## src/rtl/fp_add_arbiter.sv

```systemverilog
// Round-robin front end that time-shares one combinational FP32 adder among NUM_REQ requesters.
// Optional macro FP_ADD_ARB_ZERO_BYPASS_EN answers zero-operand requests locally without using the adder.
module fp_add_arbiter #(
  parameter int NUM_REQ = 4,
  localparam int ID_W = $clog2(NUM_REQ)
) (
  input  logic                 clk,
  input  logic                 rst,
  input  logic [NUM_REQ-1:0]   req_valid,
  output logic [NUM_REQ-1:0]   req_ready,
  input  logic [32*NUM_REQ-1:0] req_a,
  input  logic [32*NUM_REQ-1:0] req_b,
  input  logic [NUM_REQ-1:0]   req_op,
  output logic [31:0]          add_a,
  output logic [31:0]          add_b,
  output logic                 add_op,
  input  logic [31:0]          add_sum,
  input  logic                 add_zero,
  input  logic                 add_overflow,
  input  logic                 add_underflow,
  output logic                 resp_valid,
  input  logic                 resp_ready,
  output logic [31:0]          resp_sum,
  output logic [ID_W-1:0]      resp_id,
  output logic                 resp_zero,
  output logic                 resp_overflow,
  output logic                 resp_underflow
);

  typedef enum logic [1:0] {IDLE, EXEC, RESP} state_t;

  localparam logic [ID_W:0] NUM_REQ_W = (ID_W+1)'(NUM_REQ);

  state_t              state, next_state;
  logic [ID_W-1:0]     ptr, cur_id, grant_id;
  logic [NUM_REQ-1:0]  grant;
  logic                found, accept;
  logic [ID_W:0]       cand;
  logic [31:0]         op_a, op_b;
  logic                op_op;
  logic [31:0]         sel_a, sel_b;
  logic                sel_op;
  logic                bypass;
  logic [31:0]         bypass_sum;

  // Search upward from ptr+1 with wrap, so the last winner has lowest priority.
  always_comb begin
    grant    = '0;
    grant_id = '0;
    found    = 1'b0;
    cand     = '0;
    for (int k = 1; k <= NUM_REQ; k++) begin
      cand = {1'b0, ptr} + (ID_W+1)'(k);
      if (cand >= NUM_REQ_W) cand = cand - NUM_REQ_W;
      if (!found && req_valid[cand[ID_W-1:0]]) begin
        found                     = 1'b1;
        grant[cand[ID_W-1:0]]     = 1'b1;
        grant_id                  = cand[ID_W-1:0];
      end
    end
  end

  assign req_ready = (state == IDLE) ? grant : '0;
  assign accept    = |(req_valid & req_ready);
  assign sel_a     = req_a[{grant_id, 5'b0} +: 32];
  assign sel_b     = req_b[{grant_id, 5'b0} +: 32];
  assign sel_op    = req_op[grant_id];

  assign add_a  = op_a;
  assign add_b  = op_b;
  assign add_op = op_op;

`ifdef FP_ADD_ARB_ZERO_BYPASS_EN
  logic a_is_zero, b_is_zero;
  assign a_is_zero  = (sel_a[30:0] == 31'd0);
  assign b_is_zero  = (sel_b[30:0] == 31'd0);
  assign bypass     = a_is_zero | b_is_zero;
  // A zero operand reduces the result to the other operand (negated for A-B).
  assign bypass_sum = (a_is_zero && b_is_zero) ? 32'h0000_0000 :
                      a_is_zero ? {sel_b[31] ^ sel_op, sel_b[30:0]} : sel_a;
`else
  assign bypass     = 1'b0;
  assign bypass_sum = 32'h0000_0000;
`endif

  always_ff @(posedge clk or posedge rst) begin
    if (rst) state <= IDLE;
    else     state <= next_state;
  end

  always_comb begin
    next_state = state;
    case (state)
      IDLE:    if (accept) next_state = bypass ? RESP : EXEC;
      EXEC:    next_state = RESP;
      RESP:    if (resp_ready) next_state = IDLE;
      default: next_state = IDLE;
    endcase
  end

  always_ff @(posedge clk or posedge rst) begin
    if (rst) begin
      ptr            <= ID_W'(NUM_REQ-1);
      cur_id         <= '0;
      op_a           <= '0;
      op_b           <= '0;
      op_op          <= 1'b0;
      resp_valid     <= 1'b0;
      resp_sum       <= '0;
      resp_id        <= '0;
      resp_zero      <= 1'b0;
      resp_overflow  <= 1'b0;
      resp_underflow <= 1'b0;
    end else begin
      case (state)
        IDLE: if (accept) begin
          op_a   <= sel_a;
          op_b   <= sel_b;
          op_op  <= sel_op;
          cur_id <= grant_id;
          ptr    <= grant_id;
          if (bypass) begin
            resp_sum       <= bypass_sum;
            resp_zero      <= (bypass_sum[30:0] == 31'd0);
            resp_overflow  <= 1'b0;
            resp_underflow <= 1'b0;
            resp_id        <= grant_id;
            resp_valid     <= 1'b1;
          end
        end
        EXEC: begin
          resp_sum       <= add_sum;
          resp_zero      <= add_zero;
          resp_overflow  <= add_overflow;
          resp_underflow <= add_underflow;
          resp_id        <= cur_id;
          resp_valid     <= 1'b1;
        end
        RESP: if (resp_ready) resp_valid <= 1'b0;
        default: ;
      endcase
    end
  end

endmodule
```

## config.mk

```make
export PLATFORM = ihp-sg13g2
export DESIGN_NAME = fp_add_arbiter
export DESIGN_NICKNAME = d
export VERILOG_FILES = /design/src/rtl/fp_add_arbiter.sv
export SDC_FILE = /design/constraint.sdc
export NUM_CORES = 1
export LEC_CHECK = 0
export ABC_AREA = 1
export BUFFER_PORTS_ARGS = -buffer_cell sg13g2_buf_2
export CORE_MARGIN = 25
export CORE_UTILIZATION = 45
export DETAILED_ROUTE_END_ITERATION = 7
export PLACE_DENSITY = 0.79
export SLEW_MARGIN = 25
export SYNTH_ARGS = -nofsm -noshare
export SYNTH_HDL_FRONTEND = slang
export SYNTH_SLANG_ARGS = --single-unit
export TNS_END_PERCENT = 5
```

## constraint.sdc

```tcl
create_clock -name clk -period 2.2 [get_ports clk]
set_input_delay 0.22 -clock clk [delete_from_list [all_inputs] [get_ports clk]]
set_output_delay 0.22 -clock clk [all_outputs]
set_load 0.05 [all_outputs]
```

-- Yosys cells after proc, flatten, opt, wreduce, memory -nomap -nowiden
Cells that the tools add are included.
- register bits after elaboration: 109
- bits in latches: 0
- RAM bits: 0
- ROM bits: 0
- input port bits: 302
- logic and storage cells: 98
- memories kept: 0
- add/sub/neg operators: 8
- $mul: 0
- div/mod/pow operators: 0
- magnitude comparators: 13
- eq/ne operators: 4
- shift operators: 2
- muxes and demuxes: 39
- bitwise logic cells: 4
- reductions and logical operators: 16
- operator list (operator ; number):
    128-bit by 8-bit variable part select with 32-bit output ; 2
    2-bit two-way mux ; 10
    4-bit two-way mux ; 5
    2-bit by 3-bit less-than comparator with 1-bit output, second input constant ; 5
    1-bit two-way mux ; 13
    3-bit greater-or-equal comparator, second input constant ; 4
    4-bit bitwise OR ; 3
    1-bit binary-select mux with 2-bit select ; 5
    1-bit demux with 2-bit select ; 4
    2-bit by 1-bit greater-or-equal comparator with 1-bit output, second input constant ; 4
    2-bit by 1-bit subtractor with 2-bit output, second input constant ; 4
    1-bit logical AND ; 7
    2-bit by 2-bit adder with 3-bit output, second input constant ; 2
    2-bit one-hot mux with 3 select lines ; 1
    2-bit AND reduction ; 3
    4-bit AND ; 1
    2-bit != test, second input constant ; 2
    4-bit OR reduction ; 1
    2-bit by 1-bit adder with 3-bit output, second input constant ; 1
    2-bit by 3-bit adder with 3-bit output, second input constant ; 1
    1-bit zero test ; 3
    2-bit by 1-bit equality test with 1-bit output, second input constant ; 1
    2-bit equality test, second input constant ; 1
    2-bit zero test ; 1
    2 further kinds ; 2

-- Longest topological paths before layout
Gate-level depths: netlist of run 1.
- word-level depth: 20
- depth in mapped cells: 19

-- Least setup slack after synthesis of run 1
OpenSTA, ideal clock, no wires.
- path kind: flip-flop to flip-flop
- start: register ptr[0]
- end: register op_b[10] (netlist: add_b[10])
- library setup time: 119 ps
- data arrival time: 1553 ps
- slack: 528 ps
- cell stages (with the launch flop): 17
- path buffers: 5
- path through: dfrbpq_1 -> buf_8 -> xor2_1 -> inv_2 -> nand2_2 -> nand2b_1 -> nor2_2 -> nand3_1 -> a21oi_2 -> nor2_1 -> buf_4 -> nand2_2 -> buf_8 -> buf_16 -> buf_16 -> nand2_2 -> nand2_1
- longest elaborated chain between the ends: 19
- elaborated cells on any way between the ends: 69
- those cells by class: 8 x add/sub; 12 x order compare; 1 x shift; 32 x mux; 4 x bitwise; 12 x reduce/logical
- ends and longest elaborated chain (what ; RTL line ; source):
    from (decl) ; 35 ; logic [ID_W-1:0] ptr, cur_id, grant_id;
    from (signal assigned) ; 103 ; ptr <= ID_W'(NUM_REQ-1);
    from (signal assigned) ; 121 ; ptr <= grant_id;
    branches (longest 14 deep; another with 2-bit by 1-bit adder with 3-bit output) ; -- ;
    4-bit two-way mux * ; 55 ; if (!found && req_valid[cand[ID_W-1:0]]) begin
    4-bit two-way mux * ; 63 ; assign req_ready = (state == IDLE) ? grant : '0;
    via req_ready[0] ; 10 ; output logic [NUM_REQ-1:0] req_ready,
    4-bit AND * ; 64 ; assign accept = |(req_valid & req_ready);
    4-bit OR reduction * ; 64 ;
    2-bit AND reduction (no line) * ; -- ;
    to (signal assigned) ; 118 ; op_b <= sel_b;
    to (decl) ; 39 ; logic [31:0] op_a, op_b;
Mark *: on every way through the listed nets, which the timed path passes. The select of a mux whose other input is x is not followed.
A chain may end at the register's enable or synchronous reset.

-- Worst setup path after layout of run 1
- start: register ptr[1]
- end: register op_b[10] (netlist: add_b[10])
- longest elaborated chain between the ends: 19
- elaborated cells on any way between the ends: 69
- those cells by class: 8 x add/sub; 12 x order compare; 1 x shift; 32 x mux; 4 x bitwise; 12 x reduce/logical
- ends and longest elaborated chain (what):
    branches (longest 19 deep; another with 2-bit by 1-bit adder with 3-bit output)
Parallel ways; which one is timed is not known. The select of a mux whose other input is x is not followed.

==> results.md, run 1 <==
* Result of the run: finished with violations
* Failing checks: max-fanout violations
* Antenna diode instance count at 0
* Category of the worst setup path launch point: register
* Critical path buffers and inverters at 5
* Total of flip-flops plus latches after synthesis at 109
* Final worst-path cycle share at 90.8%
* Yosys cell types at 24
* Vias per Instance at 5.43
* Final WS setup at 202 ps
* Critical path capture point type: register
* Starting Density at 46.0%
* DIE AREA at 51600 sq um
* Clk sink count at 109
* Synth Flop Type: sg13g2_dfrbpq_1
* Tightest Pin Transition at 262 ps
* Area grow syn2layout at 32.5%
* Maximum clock path buffer count at 2
* Setup violation total in the final timing report at 0
* Count of max-cap constraint violations at 0
* Placement-stage worst setup slack at 142 ps
* Area taken by multi-input logic gates at 7570 sq um
* CTS tree: done
* Placeable core region at 30700 sq um
* Total of warnings raised by yosys at 1
* Post-synthesis instance total at 1123
* Syn_area_per_cell at 12.6 sq um
* Number of endpoints with negative hold slack in the final report at 0
* Number of buffers created by CTS at 17
* Pins over their fanout limit at 1
* Count of standard-cell rows at 46
* Worst clock skew at 6.10 ps
* I/O pins at 409
* Global-route wire length before repair at 64.2 mm
* Setup slack, reg-to-reg at 200 ps
* Maximum level of the CTS H-tree at 4
* Maximum fanout along the worst path at 8
* Total wire length at 44.4 mm
* Largest net degree at the start of global routing at 17
* Commonest cells post-synth: sg13g2_nand2_1, sg13g2_nand3_1, sg13g2_dfrbpq_1
* Post-cts hold buffer count at 0
* Total number of vias at 8814
* Sequential share of the synthesized area at 37.8%
* Hold crit path type: input pin to register
* DP Cell Count at 1601
* Clock insertion delay at the later pin of the skew report at 300 ps
* Cell types occupying the most area after synthesis: sg13g2_dfrbpq_1, sg13g2_nand2_1, sg13g2_nand3_1
* Die span in x at 227 microns
* Overall Global Routing Usage at 11.1%
* Final Core Density at 61.0%
* Synthesized Nets at 1425
* Post-DP HPWL at 38.2 mm
* Post-layout min period at 2000 ps
* Die Span Y at 227 microns
* Highest attainable clock frequency at 501 MHz
* CP max stage cell: sg13g2_dfrbpq_1
* Share of Yosys cell area claimed by the top area cell type at 37.8%
* Routability-driven placement congestion ratio at 0.619
* Cell type group with the largest total delay on the critical path: simple AND/OR/NAND/NOR gates
* Combined area of all synthesized cells at 14100 sq um
* Final routed DRC violation total at 0
* Clock tree root driver cell: sg13g2_buf_8
* Crit Path Category: register to register
* Most frequent CP cell: sg13g2_nand2_2
* Most instantiated library cell after synthesis: sg13g2_nand2_1
* Total Nets Final at 1923
* Via count of the first global-routing pass at 9048
* Tapcell count at 0
* Worst max-slew margin expressed relative to the limit at 89.5%
* Wire per inst at 27.4 microns
* Port Buf Inserts at 408
* Initial antenna violation count at 0
* RSZ-0062 raised after global routing: yes
* Total grt overflow at 0
* Longest individual stage delay on the worst path at 290 ps
* Sequential cell area at 5340 sq um
* Required @ worst endpoint at 2380 ps
* Number of DRC violations after detailed-routing iteration 0 at 494
* Worst EP arrival at 2180 ps
* Crit-path cells: buf_1 > xor2_1 > inv_2 > nand2_2 > nand2b_1 > nor2_2 > nand3_1 > a21oi_2 > nor2_2 > nand2_2 > buf_8 > buf_2 > buf_1 > nand2_2 > nand2_1
* Leading area contributor after synthesis: sg13g2_dfrbpq_1
* Pre-antenna DRT Iters at 4
* Fill count at 1754
* Fraction of final layout cells sized beyond drive strength 1 at 30.5%
* Register clock-pin slew on the reported worst setup and hold paths at 30 ps
* Finished Layout Cells at 1622
* Final antenna-violating net count at 0
* Max-slew violation count at 0
==> logic make-up after synthesis <==
group	share of synthesized area, %
compound gates	0.616
xor+xnor	0.103
buf+inv	8.70
flops	37.8
mux	4.75
simple gates	48.1
==> area by class of cell <==
cell class / instances / share of cell area [%]
Clock buffer: 17 / 4.00
Clock inverter: 3 / 0.0871
Inverter: 14 / 0.484
Multi-Input combinational cell: 910 / 40.4
Sequential cell: 109 / 28.5
Timing Repair Buffer: 569 / 26.5
==> metrics by stage <==
step                      setup TNS (ps)  hold WS [ps]  cell area [sq um]
after floorplan                        0           272              14100
after global placement                 0           288              17900
after detailed placement               0           290              18000
after CTS                              0          38.3              18700
after global routing               -26.3          29.4              18700
final                                  0          63.6              18700
==> timing repair <==
action,CTS,global route
resized for setup,0,3
setup endpoints to repair,0,50
hold endpoints to repair,0,0
setup buffers,0,1
==> final timing paths <==
kind	from	to	depth (start not counted)
min in group asynchronous	rst	resp_sum[12]	2
setup / recovery	ptr[1]	add_b[10]	15
setup reg to reg	ptr[1]	add_b[10]	15
max in group asynchronous	rst	add_b[7]	5
hold reg to reg	add_a[3]	add_a[3]	2
hold / removal	resp_ready	resp_valid	2
==> layer usage <==
layer | up-vias | routed length (microns) | GRT usage, %
Metal5 | - | 26 | 0
Metal4 | 2 | 1280 | 0.229
Metal3 | 188 | 19800 | 17.8
Metal2 | 3968 | 23300 | 27.4
Metal1 | 4656 | - | -
==> placed cells by master (no fill, tap or decap), drive strengths merged <==
cell type and instances:
nand2 629, xor2 1, nand4 2, inv 17, nand3 208, nor2b 4, a22oi 1, buf 586
nor3 2, dfrbpq 109, nor2 16, mux2 37, a21oi 6, nand2b 4
==> registers in the layout, indices dropped and copies added (netlist names) <==
register,flops
resp_valid,1
cur_id,2
add_b,32
add_op,1
resp_zero,1
resp_id,2
resp_sum,32
resp_underflow,1
ptr,2
resp_overflow,1
state,2
add_a,32
==> worst register-to-register path: stages (launching register included) <==
cell and delay [ps]:
sg13g2_dfrbpq_1 290, sg13g2_buf_1 140, sg13g2_xor2_1 140, sg13g2_inv_2 60, sg13g2_nand2_2 40, sg13g2_nand2b_1 120, sg13g2_nor2_2 110, sg13g2_nand3_1 110
sg13g2_a21oi_2 130, sg13g2_nor2_2 100, sg13g2_nand2_2 90, sg13g2_buf_8 110, sg13g2_buf_2 80, sg13g2_buf_1 230, sg13g2_nand2_2 90, sg13g2_nand2_1 40
Power of run 1 is not shown: default switching activity piles up to over one toggle a cycle in this logic, so the estimate is an artifact.
==> run 2: changes to the inputs <==
--- a/config.mk
+++ b/config.mk
@@ -5,12 +5,11 @@
 export SDC_FILE = /design/constraint.sdc
 export NUM_CORES = 1
 export LEC_CHECK = 0
-export ABC_AREA = 1
 export BUFFER_PORTS_ARGS = -buffer_cell sg13g2_buf_2
 export CORE_MARGIN = 25
-export CORE_UTILIZATION = 45
+export CORE_UTILIZATION = 35
 export DETAILED_ROUTE_END_ITERATION = 7
-export PLACE_DENSITY = 0.79
+export PLACE_DENSITY = 0.68
 export SLEW_MARGIN = 25
 export SYNTH_ARGS = -nofsm -noshare
 export SYNTH_HDL_FRONTEND = slang
==> results.md, run 2 <==
* Synthesized Nets at 880 (-38%)
* Sequential share of the synthesized area at 48.5% (+11 points)
* Fraction of final layout cells sized beyond drive strength 1 at 42.6% (+12 points)
* Global-route wire length before repair at 48.6 mm (-24%)
* Peak supply drop at 6850 uV
* Fraction of Metal2 tracks used by global routing at 19.4% (-8.0 points)
* Count of max-cap constraint violations at 0 (unchanged)
* Share of Yosys cell area claimed by the top area cell type at 48.5% (+11 points)
* Count of standard-cell rows at 46 (unchanged)
* Commonest cells post-synth: sg13g2_mux2_1, sg13g2_dfrbpq_1, sg13g2_inv_1
* Total of flip-flops plus latches after synthesis at 109 (unchanged)
* Post-cts resize count at 0 (unchanged)
* Die Span Y at 227 microns (about the same)
* Die span in x at 227 microns (about the same)
* Total wire length at 35.1 mm (-21%)
* Total grt overflow at 0 (unchanged)
* Total Negative Setup Slacks at 0 ps (unchanged)
* Highest attainable clock frequency at 548 MHz (+9.4%)
* Metal3 GRT Util at 15.6% (-2.2 points)
* Number of DRC violations after detailed-routing iteration 0 at 232 (-53%)
* Clock insertion delay at the later pin of the skew report at 300 ps (about the same)
* Most frequent standard cell in the layout excluding fill and tap cells: sg13g2_buf_2
* Required @ worst endpoint at 2380 ps (about the same)
* Leading area contributor after synthesis: sg13g2_dfrbpq_1
* Worst max-slew margin expressed relative to the limit at 80.2% (-9.4 points)
* Total of warnings raised by yosys at 1 (unchanged)
* Number of buffers created by CTS at 17 (unchanged)
* Area grow syn2layout at 42.8%
* CTS tree: done
* Final worst-path cycle share at 83.0% (-7.8 points)
* Failing checks: max-fanout violations
* Maximum clock path buffer count at 2 (unchanged)
* Final antenna-violating net count at 0 (unchanged)
* Final-layout worst hold slack at 107 ps (+43.5 ps)
* Antenna diode instance count at 0 (unchanged)
* Synth Flop Type: sg13g2_dfrbpq_1
* Initial antenna violation count at 0 (unchanged)
* RSZ-0062 raised after global routing: no
* Port Buf Inserts at 408 (unchanged)
* Maximum fanout along the worst path at 8 (unchanged)
* Combined area of all synthesized cells at 11000 sq um (-22%)
* Worst EP arrival at 2010 ps (-170 ps)
* Worst clock skew at 9.99 ps (+3.89 ps)
* Result of the run: finished with violations
* Starting Density at 35.9% (-10 points)
* Overall Global Routing Usage at 8.71% (-2.4 points)
* Clock tree root driver cell: sg13g2_buf_8
* Wire per inst at 33.5 microns (+23%)
* Final Core Density at 51.3% (-9.8 points)
* Crit Path Category: register to register
* Power per Cell Area at 728 nW/um^2
* Placement-stage worst setup slack at 383 ps (+241 ps)
* Most instantiated library cell after synthesis: sg13g2_mux2_1
* Pre-antenna DRT Iters at 4 (unchanged)
* Syn_area_per_cell at 19.1 sq um (+51%)
* Final routed DRC violation total at 0 (unchanged)
* Largest net degree at the start of global routing at 17 (unchanged)
* Via count of the first global-routing pass at 6238 (-31%)
* Leading cell types in the layout, fill and taps excluded: sg13g2_buf_2, sg13g2_mux2_1, sg13g2_dfrbpq_1
* Cell types occupying the most area after synthesis: sg13g2_dfrbpq_1, sg13g2_mux2_1, sg13g2_a22oi_1
* Post-DP HPWL at 30.6 mm (-20%)
* Vias per Instance at 5.45 (+0.29%)
* Placed Area at 15000 sq um (-17%)
* Final WS setup at 374 ps (+172 ps)
* Number of endpoints with negative hold slack in the final report at 0 (unchanged)
* Pins over their fanout limit at 1 (unchanged)
* Tapcell count at 0 (unchanged)
* Critical path capture point type: register
* Number of post-CTS setup repair buffers at 0 (unchanged)
* Total Nets Final at 1348 (-30%)
* Clk sink count at 109 (unchanged)
* Tightest Pin Transition at 497 ps (+235 ps)
* Placeable core region at 30700 sq um (unchanged)
* Metal4 Resource Use GR at 0.136% (-0.093 points)
* Setup violation total in the final timing report at 0 (unchanged)
* Hold crit path type: input pin to register
* Category of the worst setup path launch point: register
* Post-synthesis instance total at 578 (-49%)
* Routability-driven placement congestion ratio at 0.622 (+0.48%)
* Register clock-pin slew on the reported worst setup and hold paths at 30 ps (about the same)
* Yosys cell types at 24 (unchanged)
* Busiest layer in global routing: Metal2
* Maximum level of the CTS H-tree at 4 (unchanged)
* DIE AREA at 51700 sq um (+0.16%)
* Post-cts hold buffer count at 0 (unchanged)
* Static leakage power at 1050 nW
* Total number of vias at 5706 (-35%)
* Post-layout min period at 1830 ps (-172 ps)
* Summed area of non-filler cells in the final layout at 15700 sq um (-16%)
* Max-slew violation count at 0 (unchanged)
* I/O pins at 409 (unchanged)
run 2: changes by cell type in the layout (fill, tap and decap cells not counted), moves of 5 or more:
cell,before,now
sg13g2_nand2_1,600,5
sg13g2_a21oi_1,2,9
sg13g2_nor2_1,13,8
sg13g2_a22oi_1,1,66
sg13g2_nand3_1,208,1
sg13g2_inv_1,13,75
sg13g2_mux2_1,37,169
sg13g2_nand2_2,29,0
sg13g2_buf_1,133,70
sg13g2_buf_2,432,422
sg13g2_o21ai_1,0,69
run 2: routing by layer:
| layer | vias to the layer above | routed length [microns] |
|---|---|---|
| Metal1 | 3074 | - |
| Metal2 | 2570 | 16900 |
| Metal3 | 62 | 17600 |
| Metal4 | 0 | 641 |
| Metal5 | - | 0 |
run 2: final cells by class:
class | count | area [sq um]
Clock buffer | 17 | 749
Multi-Input combinational cell | 348 | 4830
Inverter | 74 | 406
Fill cell | 1767 | 15000
Clock inverter | 3 | 16.3
Timing Repair Buffer | 496 | 4400
Sequential cell | 109 | 5340
run 2: worst paths after layout:
path,end,cells past startpoint,slack [ps],startpoint
min in group asynchronous,resp_sum[11],2,210,rst
max reg2reg,add_a[10],10,370,ptr[1]
min,resp_sum[4],2,110,add_sum[4]
min reg2reg,add_a[2],2,300,add_a[2]
max,add_a[10],10,370,ptr[1]
max in group asynchronous,resp_sum[30],5,1310,rst
run 2: through the flow:
stage | instances | total power, mW
final | 1047 | 11.5
after global routing | 1047 | 12.0
after CTS | 1047 | 11.6
after detailed placement | 1027 | 9.87
after global placement | 1027 | 9.83
after floorplan | 578 | 8.25
run 2: critical path, cell delays in order, from the launching register on:
cell,delay [ps]
sg13g2_dfrbpq_1,220
sg13g2_buf_1,190
sg13g2_nand2b_1,120
sg13g2_a21oi_1,70
sg13g2_o21ai_1,160
sg13g2_buf_4,190
sg13g2_buf_1,150
sg13g2_buf_1,230
sg13g2_mux2_1,210
sg13g2_a22oi_1,100
sg13g2_o21ai_1,60
run 2: kinds of logic after synthesis:
group | Yosys count | share of synthesized area (%)
buf+inv | 121 | 7.76
mux | 169 | 27.8
simple gates | 33 | 2.77
flops | 109 | 48.5
compound gates | 146 | 13.2
run 2: report_power, final:
part / internal [mW] / total [mW] / switching (mW)
Clock: 1.09 / 1.64 / 0.551
Sequential: 4.12 / 4.43 / 0.307
Combinational: 2.06 / 5.39 / 3.34
Total: 7.27 / 11.5 / 4.19
No activity file was read; power rests on OpenSTA's default activity.
